File: config.mk
export PLATFORM = asap7
export DESIGN_NAME = addsub_seq_nb_flat
export DESIGN_NICKNAME = d
export VERILOG_FILES = /design/src/rtl/addsub_pkg.sv /design/src/rtl/addsub_seq_nb_if.sv /design/src/rtl/addsub_chunk.sv /design/src/rtl/addsub_seq_nb.sv /design/src/flat_wrapper.sv
export SDC_FILE = /design/constraint.sdc
export NUM_CORES = 1
export LEC_CHECK = 0
export BUFFER_PORTS_ARGS = -buffer_cell BUFx2_ASAP7_75t_R
export CORE_MARGIN = 0.5
export CORE_UTILIZATION = 39
export CORNER = WC
export CTS_BUF_LIST = BUFx2_ASAP7_75t_R BUFx4_ASAP7_75t_R BUFx8_ASAP7_75t_R
export DETAILED_ROUTE_END_ITERATION = 7
export HOLD_SLACK_MARGIN = 10.0
export RECOVER_POWER = 25
export SYNTH_ARGS = -nofsm -noshare
export SYNTH_HDL_FRONTEND = slang
export SYNTH_SLANG_ARGS = --single-unit
File: constraint.sdc
# times in ps, capacitances in fF
create_clock -name Clk -period 2180 [get_ports Clk]
set_clock_uncertainty 20 [all_clocks]
set_input_delay 654 -clock Clk [delete_from_list [all_inputs] [get_ports Clk]]
set_output_delay 654 -clock Clk [all_outputs]
set_load 1 [all_outputs]
File: src/rtl/addsub_pkg.sv
// Shared types and constants for the sequential add/sub datapath.
// Contents: FSM state type, op encodings, and a signed-limit helper used by
// the optional saturation logic (ADDSUB_SEQ_SAT_EN).
package addsub_pkg;

  typedef enum logic [1:0] {IDLE, CALC, DONE} stateT;

  localparam logic OP_ADD = 1'b0;
  localparam logic OP_SUB = 1'b1;

  // Two's-complement limit for a given width: min (10..0) if negative, else max (01..1).
  // Returned zero-extended to 64 bits; callers keep the low width bits.
  function automatic logic [63:0] signedLimit(int unsigned width, logic negative);
    logic [63:0] msb;
    msb = 64'd1 << (width - 1);
    return negative ? msb : (msb - 64'd1);
  endfunction

endpackage

File: src/rtl/addsub_seq_nb_if.sv
// Handshake/data bundle for addsub_seq_nb.
// master: operation source and result consumer (drives InValid, A, B, Ctrl, OutReady).
// slave:  the add/sub block (drives InReady, OutValid, S, Cout, Ovf, Zero, Neg).
interface addsub_seq_nb_if #(
  parameter int unsigned WIDTH = 16
) ();

  logic             InValid;
  logic             InReady;
  logic [WIDTH-1:0] A;
  logic [WIDTH-1:0] B;
  logic             Ctrl;
  logic             OutValid;
  logic             OutReady;
  logic [WIDTH-1:0] S;
  logic             Cout;
  logic             Ovf;
  logic             Zero;
  logic             Neg;

  modport master (
    output InValid, A, B, Ctrl, OutReady,
    input  InReady, OutValid, S, Cout, Ovf, Zero, Neg
  );

  modport slave (
    input  InValid, A, B, Ctrl, OutReady,
    output InReady, OutValid, S, Cout, Ovf, Zero, Neg
  );

endinterface

File: src/rtl/addsub_chunk.sv
// Combinational CHUNK-bit ripple-carry adder slice.
// Ports: a, b (operands), cin (carry in) -> sum, cout (carry out of the slice),
//        cmsb (carry into bit CHUNK-1, used for signed overflow).
module addsub_chunk #(
  parameter int unsigned CHUNK = 4
) (
  input  logic [CHUNK-1:0] a,
  input  logic [CHUNK-1:0] b,
  input  logic             cin,
  output logic [CHUNK-1:0] sum,
  output logic             cout,
  output logic             cmsb
);

  logic carry;

  always_comb begin
    carry = cin;
    sum   = '0;
    cmsb  = cin;
    for (int i = 0; i < int'(CHUNK); i++) begin
      if (i == int'(CHUNK) - 1) cmsb = carry;
      sum[i] = a[i] ^ b[i] ^ carry;
      carry  = (a[i] & b[i]) | (carry & (a[i] ^ b[i]));
    end
    cout = carry;
  end

endmodule

File: src/rtl/addsub_seq_nb.sv
// Multi-cycle WIDTH-bit adder/subtractor processing CHUNK bits per clock.
// Ports: Clk, Rst (synchronous, active-high), bus (addsub_seq_nb_if.slave):
//   InValid/InReady + A, B, Ctrl (0 add, 1 sub) in; OutValid/OutReady + S, Cout,
//   Ovf, Zero, Neg out. Results hold between completions.
// Optional: define ADDSUB_SEQ_SAT_EN to clamp S to the signed limit on overflow.
module addsub_seq_nb
  import addsub_pkg::*;
#(
  parameter int unsigned WIDTH = 16,
  parameter int unsigned CHUNK = 4
) (
  input logic              Clk,
  input logic              Rst,
  addsub_seq_nb_if.slave   bus
);

  localparam int unsigned NCHUNK = WIDTH / CHUNK;
  localparam int unsigned IDXW   = (NCHUNK > 1) ? $clog2(NCHUNK) : 1;

  stateT            stateQ, stateD;
  logic [WIDTH-1:0] aQ, aD, bQ, bD, resQ, resD;
  logic             ctrlQ, ctrlD, carryQ, carryD;
  logic [IDXW-1:0]  idxQ, idxD;
  logic [WIDTH-1:0] sQ, sD;
  logic             coutQ, coutD, ovfQ, ovfD, zeroQ, zeroD, negQ, negD;

  logic [CHUNK-1:0] aChunk, bChunk, sumChunk;
  logic             chunkCout, chunkCmsb, ovf, lastChunk;
  logic [WIDTH-1:0] finalS;

  // bQ already holds B or ~B, so subtraction is A + ~B + 1 with the +1 as initial carry.
  assign aChunk    = aQ[idxQ*CHUNK +: CHUNK];
  assign bChunk    = bQ[idxQ*CHUNK +: CHUNK];
  assign lastChunk = (idxQ == IDXW'(NCHUNK - 1));
  assign ovf       = chunkCmsb ^ chunkCout;

  addsub_chunk #(
    .CHUNK(CHUNK)
  ) u_chunk (
    .a   (aChunk),
    .b   (bChunk),
    .cin (carryQ),
    .sum (sumChunk),
    .cout(chunkCout),
    .cmsb(chunkCmsb)
  );

`ifdef ADDSUB_SEQ_SAT_EN
  logic [63:0] satLimit;
  // Overflow only happens when A and the effective B share a sign, so A's sign picks the limit.
  assign satLimit = signedLimit(WIDTH, aQ[WIDTH-1]);
`endif

  always_comb begin
    resD = resQ;
    resD[idxQ*CHUNK +: CHUNK] = sumChunk;
`ifdef ADDSUB_SEQ_SAT_EN
    finalS = ovf ? satLimit[WIDTH-1:0] : resD;
`else
    finalS = resD;
`endif
  end

  always_comb begin
    stateD = stateQ;
    aD     = aQ;
    bD     = bQ;
    ctrlD  = ctrlQ;
    carryD = carryQ;
    idxD   = idxQ;
    sD     = sQ;
    coutD  = coutQ;
    ovfD   = ovfQ;
    zeroD  = zeroQ;
    negD   = negQ;
    unique case (stateQ)
      IDLE: begin
        if (bus.InValid) begin
          aD     = bus.A;
          bD     = bus.B ^ {WIDTH{bus.Ctrl}};
          ctrlD  = bus.Ctrl;
          carryD = (bus.Ctrl == OP_SUB);
          idxD   = '0;
          stateD = CALC;
        end
      end
      CALC: begin
        carryD = chunkCout;
        idxD   = idxQ + 1'b1;
        if (lastChunk) begin
          stateD = DONE;
          sD     = finalS;
          coutD  = chunkCout ^ ctrlQ;
          ovfD   = ovf;
          zeroD  = (finalS == '0);
          negD   = finalS[WIDTH-1];
        end
      end
      DONE: begin
        if (bus.OutReady) stateD = IDLE;
      end
      default: stateD = IDLE;
    endcase
  end

  always_ff @(posedge Clk) begin
    if (Rst) begin
      stateQ <= IDLE;
      aQ     <= '0;
      bQ     <= '0;
      resQ   <= '0;
      ctrlQ  <= 1'b0;
      carryQ <= 1'b0;
      idxQ   <= '0;
      sQ     <= '0;
      coutQ  <= 1'b0;
      ovfQ   <= 1'b0;
      zeroQ  <= 1'b0;
      negQ   <= 1'b0;
    end else begin
      stateQ <= stateD;
      aQ     <= aD;
      bQ     <= bD;
      resQ   <= (stateQ == CALC) ? resD : resQ;
      ctrlQ  <= ctrlD;
      carryQ <= carryD;
      idxQ   <= idxD;
      sQ     <= sD;
      coutQ  <= coutD;
      ovfQ   <= ovfD;
      zeroQ  <= zeroD;
      negQ   <= negD;
    end
  end

  assign bus.InReady  = (stateQ == IDLE) && !Rst;
  assign bus.OutValid = (stateQ == DONE);
  assign bus.S        = sQ;
  assign bus.Cout     = coutQ;
  assign bus.Ovf      = ovfQ;
  assign bus.Zero     = zeroQ;
  assign bus.Neg      = negQ;

endmodule
File: src/flat_wrapper.sv
// flat-port wrapper written by rule: the top's interface ports become plain ports
module addsub_seq_nb_flat import addsub_pkg::*;
#(
  parameter int unsigned WIDTH = 16,
  parameter int unsigned CHUNK = 4
)
  (Clk, Rst, bus_InValid, bus_A, bus_B, bus_Ctrl, bus_OutReady, bus_InReady, bus_OutValid, bus_S, bus_Cout, bus_Ovf, bus_Zero, bus_Neg);
  addsub_seq_nb_if #(.WIDTH(WIDTH)) bus_i ();
  input logic Clk;
  input logic Rst;
  input wire logic [$bits(bus_i.InValid)-1:0] bus_InValid;
  input wire logic [$bits(bus_i.A)-1:0] bus_A;
  input wire logic [$bits(bus_i.B)-1:0] bus_B;
  input wire logic [$bits(bus_i.Ctrl)-1:0] bus_Ctrl;
  input wire logic [$bits(bus_i.OutReady)-1:0] bus_OutReady;
  output wire logic [$bits(bus_i.InReady)-1:0] bus_InReady;
  output wire logic [$bits(bus_i.OutValid)-1:0] bus_OutValid;
  output wire logic [$bits(bus_i.S)-1:0] bus_S;
  output wire logic [$bits(bus_i.Cout)-1:0] bus_Cout;
  output wire logic [$bits(bus_i.Ovf)-1:0] bus_Ovf;
  output wire logic [$bits(bus_i.Zero)-1:0] bus_Zero;
  output wire logic [$bits(bus_i.Neg)-1:0] bus_Neg;
  assign bus_i.InValid = bus_InValid;
  assign bus_i.A = bus_A;
  assign bus_i.B = bus_B;
  assign bus_i.Ctrl = bus_Ctrl;
  assign bus_i.OutReady = bus_OutReady;
  assign bus_InReady = bus_i.InReady;
  assign bus_OutValid = bus_i.OutValid;
  assign bus_S = bus_i.S;
  assign bus_Cout = bus_i.Cout;
  assign bus_Ovf = bus_i.Ovf;
  assign bus_Zero = bus_i.Zero;
  assign bus_Neg = bus_i.Neg;
  addsub_seq_nb #(.WIDTH(WIDTH), .CHUNK(CHUNK)) u_core (.Clk(Clk), .Rst(Rst), .bus(bus_i));
endmodule
==> results of run 1 <==
-- area by class of cell --
| type | count | area, sq um | share of cell area [%] |
|---|---|---|---|
| clock inverters | 4 | 0.262 | 0.455 |
| inverters | 39 | 1.74 | 3.01 |
| well taps | 88 | 2.57 | 4.45 |
| multi-input cells | 256 | 26.9 | 46.7 |
| flip-flops and latches | 70 | 20.4 | 35.4 |
| repair buffers | 62 | 4.52 | 7.84 |
| clock buffers | 12 | 1.24 | 2.15 |
-- final timing paths --
kind | to | slack [ps] | depth (start not counted)
max | bus_InReady | 427 | 4
min | u_core.bus.S[13]$_SDFFE_PP0P_ | 58 | 1
max reg2reg | u_core.bus.Zero$_SDFFE_PP0P_ | 1002 | 14
min reg2reg | u_core.bus.S[13]$_SDFFE_PP0P_ | 58 | 1
-- per-stage QoR --
stage	utilization [%]	total power, mW	setup WS, ps
floorplan	-	0.0498	732
global placement	39.5	0.0498	560
detailed placement	39.5	0.0498	556
CTS	40.5	0.0675	556
global route	40.5	0.0693	400
finish	40.5	0.0672	427
-- layout by cell type (no fill, tap or decap) --
master	n
AND4x1	6
OR3x1	8
XNOR2x2	1
OR2x2	10
BUFx2	64
BUFx4	9
NOR2x1	9
AO32x1	1
BUFx8	1
INVx2	4
OR4x1	1
INVx1	37
OAI22x1	1
OA211x2	61
INVx3	2
OAI21x1	4
AOI21x1	5
FAx1	4
XOR2x2	17
NAND2x2	1
NAND2x1	63
AO22x1	1
DFFHQNx1	70
OA21x2	16
NOR2x2	1
AND2x2	15
AO31x2	1
AO21x1	19
AND3x1	11
-- per-layer routing --
layer,track usage (%),vias to the layer above,share of wire (%)
M5,1.43,0,2.3
M4,2.78,34,5.9
M1,-,1405,-
M3,14.0,150,49
M7,0,-,0
M6,0,0,0
M2,15.8,1822,42
-- report_power, final --
group,internal (mW),switching [mW]
combinational,0.00763,0.00700
sequential,0.0321,0.00138
clock,0.00818,0.0102
-- critical path: cells and delay by family --
kind	cells	cell delay (ps)
simple gates	1	85
buf+inv	3	327
-- sequential cells by signal, indices dropped and copies added (netlist names), 2 cells and up --
signal	flops
u_core.aQ	16
u_core.resQ	13
u_core.stateQ	2
u_core.bus.S	15
u_core.idxQ	2
u_core.bQ	16
-- cell families after synthesis --
kind of cell | after synthesis | synth area share (%)
adder cells (fa/ha/maj) | 4 | 1.44
XOR/XNOR | 18 | 5.09
buffers and inverters | 126 | 16.5
AO/OA/AOI/OAI | 109 | 21.3
AND/OR/NAND/NOR | 125 | 19.7
flip-flops | 70 | 36.0
==> impl_results.md, run 1 <==
- Mean Syn Cell Area: 0.125 sq um
- WHS: 57.6 ps
- Gr usage total: 7.01%
- Vias in the first global route: 3,210
- GP Congestion: 0.521
- Worst Path Required: 1506 ps
- Async S/R FF share, synth: 0%
- Hold Buf Count CTS: 0
- Share of layout cells above drive strength 1: 45.8%
- Initial drt markers: 58
- Cts repair resizes: 0
- #FFs+latches synth: 70
- CTS max path bufs: 2
- Top-level I/O count: 59
- Setup Fix Bufs, Post-CTS: 0
- Non-filler cells, final: 531
- Total wire length: 910 um
- # DRC: 0
- Via count: 3,411
- Max incr delay on CP: 242 ps
- Rows: 44
- Worst path cell trace: BUFx2 -> INVx1 -> AND3x1 -> BUFx2
- Post-synthesis instance area: 56.7 sq um
- Top cells by area, synth: DFFHQNx1, OA211x2, NAND2x1
- M2 wire length: 384 um
- Worst Hold Class: reg -> reg
- Drt pass-1 iters: 2
- Crit path DAT: 1079 ps
- Initial Util: 39.8%
- Most numerous cell in the Yosys netlist: DFFHQNx1
- M3 WL post-DR: 449 um
- Final Instance Area: 57.7 sq um
- CTS tree: done
- Synth cell count leaders: DFFHQNx1, NAND2x1, OA211x2
- Failing checks: max-slew violations
- Final setup TNS: 0 ps
- GRT overflow: 0
- Final ANT Viol Nets: 0
- Cell variety after synth: 29
- YS warnings: 1
- Root Driver: BUFx4
- Worst R2R Start: u_core.idxQ[1]$_SDFFE_PP0P_
- Hold Vio Cnt, Final: 0
- Vias per cell: 6.42
- Pwr Density: 1160 nW/um^2
- Worst Hold Launch: u_core.bus.S[13]$_SDFFE_PP0P_
- H-tree levels: 3
- Slew headroom: -59.4%
- F_max: 0.570 GHz
- Post-route minimum period: 1753 ps
- Total of max-cap violations: 0
- Top FF cell, synth: DFFHQNx1
- Syn_nets: 493
- Max VDD drop: 0.000337 V
- Fin crit share: 80.4%
- Leading area contributor after synthesis: DFFHQNx1
- Top-area cell type share of the netlist area: 36.0%
- Post-DR wirelength/cell: 1.71 um
- Die width: 13.1 um
- Number of diodes: 0
- CTS Buf Count: 9
- Crit. End Element: primary output
- Area Growth Syn to Fin: 1.70%
- CP Max Fanout: 61
- Dpl cells: 515
- Clk slew on worst S/H paths: 35 ps
- Port Buffers: 58
- Slew Limit Fails: 96
- CP dominant cell by count: BUFx2
- Largest net degree at the start of global routing: 62
- Worst-Margin Slew: 510 ps
- Crit path kind: in -> out
- Clock Latency Late Sink: 92 ps
- First-pass GRT wire length: 1490 um
- # fillers: 764
- Final setup violation count: 0
- Category of the worst setup path launch point: input port
- Crit. Startpoint: Rst
- Placed cell areas: 56.2 sq um
- Detail Route M4 WL: 54 um
- RSZ-0062 raised after global routing: no
- Slowest stage cell, crit path: INVx1
- Die height: 13.1 um
- Seq/Total Area, Yosys: 36.0%
- LEAKAGE: 699 nW
- CTS sink count: 70
- Status: complete, but fails checks
- DP HPWL: 629 um
- Nets: 479
- Post-Synthesis Cells: 452
- CORE AREA: 142 sq um
- Die footprint: 171 sq um
No activity file was read; power rests on OpenSTA's default activity.
==> run 2, diff against run 1 <==
- ABC_AREA: default -> 1
- clock period: 2180 -> 1450 ps (I/O delays scaled with it)
==> impl_results.md, run 2 <==
- Nets: 516 (+7.7%)
- CTS Buf Count: 9 (unchanged)
- Crit. End Element: primary output
- Clock group share of total power: 27.0% (-0.4 points)
- Hold Buf Count CTS: 0 (unchanged)
- Die footprint: 173 sq um (+1.4%)
- Final ANT Viol Nets: 0 (unchanged)
- Synth cell count leaders: INVx1, DFFHQNx1, NAND2x1
- Top cells by area, synth: DFFHQNx1, OA211x2, NAND2x1
- Total of max-cap violations: 0 (unchanged)
- Rows: 44 (unchanged)
- Clock Latency Late Sink: 93 ps (about the same)
- Vias in the first global route: 3,381 (+5.3%)
- Placed cell areas: 58.8 sq um (+4.5%)
- Fin crit share: 76.5%
- Number of diodes: 0 (unchanged)
- Final setup TNS: 0 ps (unchanged)
- Post-synthesis xor/xnor area fraction: 5.01% (-0.079 points)
- First-pass GRT wire length: 1510 um (+1.5%)
- Post-Synthesis Cells: 473 (+4.6%)
- Seq/Total Area, Yosys: 35.4% (-0.56 points)
- CORE AREA: 144 sq um (+0.90%)
- Category of the worst setup path launch point: input port
- GRT overflow: 0 (unchanged)
- CP Max Fanout: 17 (-72%)
- Total wire length: 910 um (unchanged)
- Status: completed
- #FFs+latches synth: 70 (unchanged)
- Setup Fix Bufs, Post-CTS: 0 (unchanged)
- Initial Util: 40.1% (+0.26 points)
- Main combinational cell family by area after synthesis: compound AO/OA/AOI/OAI gates
- Slew headroom: 20.2% (+80 points)
- YS warnings: 1 (unchanged)
- Clk slew on worst S/H paths: 37 ps (+2 ps)
- Final Instance Area: 60.3 sq um (+4.5%)
- Worst-Margin Slew: 255 ps (-254 ps)
- Max incr delay on CP: 88 ps (-153 ps)
- Die height: 13.2 um (+0.72%)
- Top delay family on crit path: buffers and inverters
- Most numerous cell in the Yosys netlist: INVx1
- H-tree levels: 3 (unchanged)
- Vias per cell: 5.99 (-6.8%)
- Initial drt markers: 81 (+40%)
- Combinational Power Share: 25.3% (+2.8 points)
- CTS tree: done
- GP Congestion: 0.509 (-2.4%)
- CP Buf/Inv Count: 3 (unchanged)
- LEAKAGE: 694 nW (-0.63%)
- Post-DR wirelength/cell: 1.60 um (-6.5%)
- Port Buffers: 58 (unchanged)
- Slowest stage cell, crit path: INVx1
- Post-synthesis simple-gate area fraction: 14.4% (-5.2 points)
- Largest net degree at the start of global routing: 53 (-15%)
- Mean Syn Cell Area: 0.122 sq um (-2.9%)
- Most frequent cells in the layout: INVx1, DFFHQNx1, BUFx2
- Top-level I/O count: 59 (unchanged)
- Syn_nets: 514 (+4.3%)
- Share of layout cells above drive strength 1: 39.8% (-6.0 points)
- RSZ-0062 raised after global routing: no
- Compound-gate portion of the synthesized area: 25.9% (+4.6 points)
- CTS sink count: 70 (unchanged)
- NetSw: 0.0339 mW (+82%)
- Pwr Density: 1750 nW/um^2 (+50%)
- Drt pass-1 iters: 4 (+2)
- M3 WL post-DR: 439 um (-2.2%)
- Crit. Startpoint: Rst
- Dpl cells: 552 (+7.2%)
- Root Driver: BUFx4
- Int Power: 0.0706 mW (+48%)
- Post-route minimum period: 1109 ps
- Gr usage total: 6.71% (-0.30 points)
- Crit path kind: in -> out
- Worst R2R Start: u_core.idxQ[1]$_SDFFE_PP0P_
- CTS max path bufs: 2 (unchanged)
- Non-filler cells, final: 568 (+7.0%)
- Commonest non-fill, non-tap cell in the layout: INVx1
- Cts repair resizes: 0 (unchanged)
- Max VDD drop: 0.000502 V (+49%)
- Post-synthesis instance area: 57.6 sq um (+1.6%)
- Area Growth Syn to Fin: 4.63%
- Top FF cell, synth: DFFHQNx1
- Switching share of power: 32.2% (+4.5 points)
- Slew Limit Fails: 0 (-100%)
- Leading area contributor after synthesis: DFFHQNx1
- Flop pwr share: 47.7% (-2.4 points)
- Worst Path Required: 995 ps (-511 ps)
- CP dominant cell by count: BUFx2
- M2 wire length: 392 um (+2.1%)
- Hold Vio Cnt, Final: 0 (unchanged)
- F_max: 0.902 GHz
- Worst Hold Launch: u_core.bus.S[14]$_SDFFE_PP0P_
- Cell variety after synth: 30 (+3.4%)
- Die width: 13.2 um (+0.72%)
- Worst path cell trace: BUFx2 -> INVx1 -> AND3x1 -> BUFx2
- Via count: 3,400 (-0.32%)
- Adder-cell area share of the yosys netlist: 1.42% (-0.022 points)
- Top-area cell type share of the netlist area: 35.4% (-0.56 points)
- Final setup violation count: 0 (unchanged)
- # DRC: 0 (unchanged)
- Async S/R FF share, synth: 0% (unchanged)
- Worst Hold Class: reg -> reg
- DP HPWL: 665 um (+5.7%)
- Detail Route M4 WL: 50 um (-7.4%)
- Crit path DAT: 654 ps (-425 ps)
==> run 2: stage by stage <==
stage               power, mW  utilization, %  hold slack, ps  setup slack (ps)
floorplan              0.0777               -            55.7               432
global placement       0.0786            40.9            58.4               392
detailed placement     0.0788            40.9            60.6               389
CTS                     0.106            42.0            60.5               389
global route            0.109            41.9            64.5               331
finish                  0.105            41.9            59.5               341
==> run 2: cell type report <==
cell class | count | area [sq um]
inverters | 94 | 4.24
clock buffers | 9 | 0.919
multi-input cells | 237 | 26.9
clock inverters | 7 | 0.598
fillers | 720 | 83.4
well taps | 88 | 2.57
repair buffers | 63 | 4.61
flip-flops and latches | 70 | 20.4
==> run 2: final timing paths <==
check | endpoint | slack (ps) | cells after the start
max | bus_InReady | 341 | 4
min | u_core.bus.S[14]$_SDFFE_PP0P_ | 60 | 1
max reg2reg | u_core.bus.Zero$_SDFFE_PP0P_ | 409 | 17
min reg2reg | u_core.bus.S[14]$_SDFFE_PP0P_ | 60 | 1
==> run 2: cell families (layout without fill, tap and decap cells) <==
logic type | Yosys count | in the layout
AO/OA/AOI/OAI | 128 | 128
AND/OR/NAND/NOR | 87 | 87
XOR/XNOR | 18 | 18
flip-flops | 70 | 70
adder cells (fa/ha/maj) | 4 | 4
buffers and inverters | 166 | 173
==> run 2: per-layer routing <==
metal  GRT usage (%)  share of wire [%]  vias to the layer above
M2              15.7                 43                     1772
M3              12.8                 48                      126
M7                 0                  0                        -
M5              2.45                3.0                        0
M4              1.73                5.5                       41
M6                 0                  0                        0
M1                 -                  -                     1461
==> run 2: power by group through the flow <==
stage | clock network, mW | registers, mW | logic (mW)
after CTS | 0.0288 | 0.0502 | 0.0269
after global placement | 0 | 0.0520 | 0.0267
after floorplan | 0 | 0.0517 | 0.0261
after global routing | 0.0303 | 0.0503 | 0.0282
after detailed placement | 0 | 0.0520 | 0.0268
final | 0.0284 | 0.0502 | 0.0266
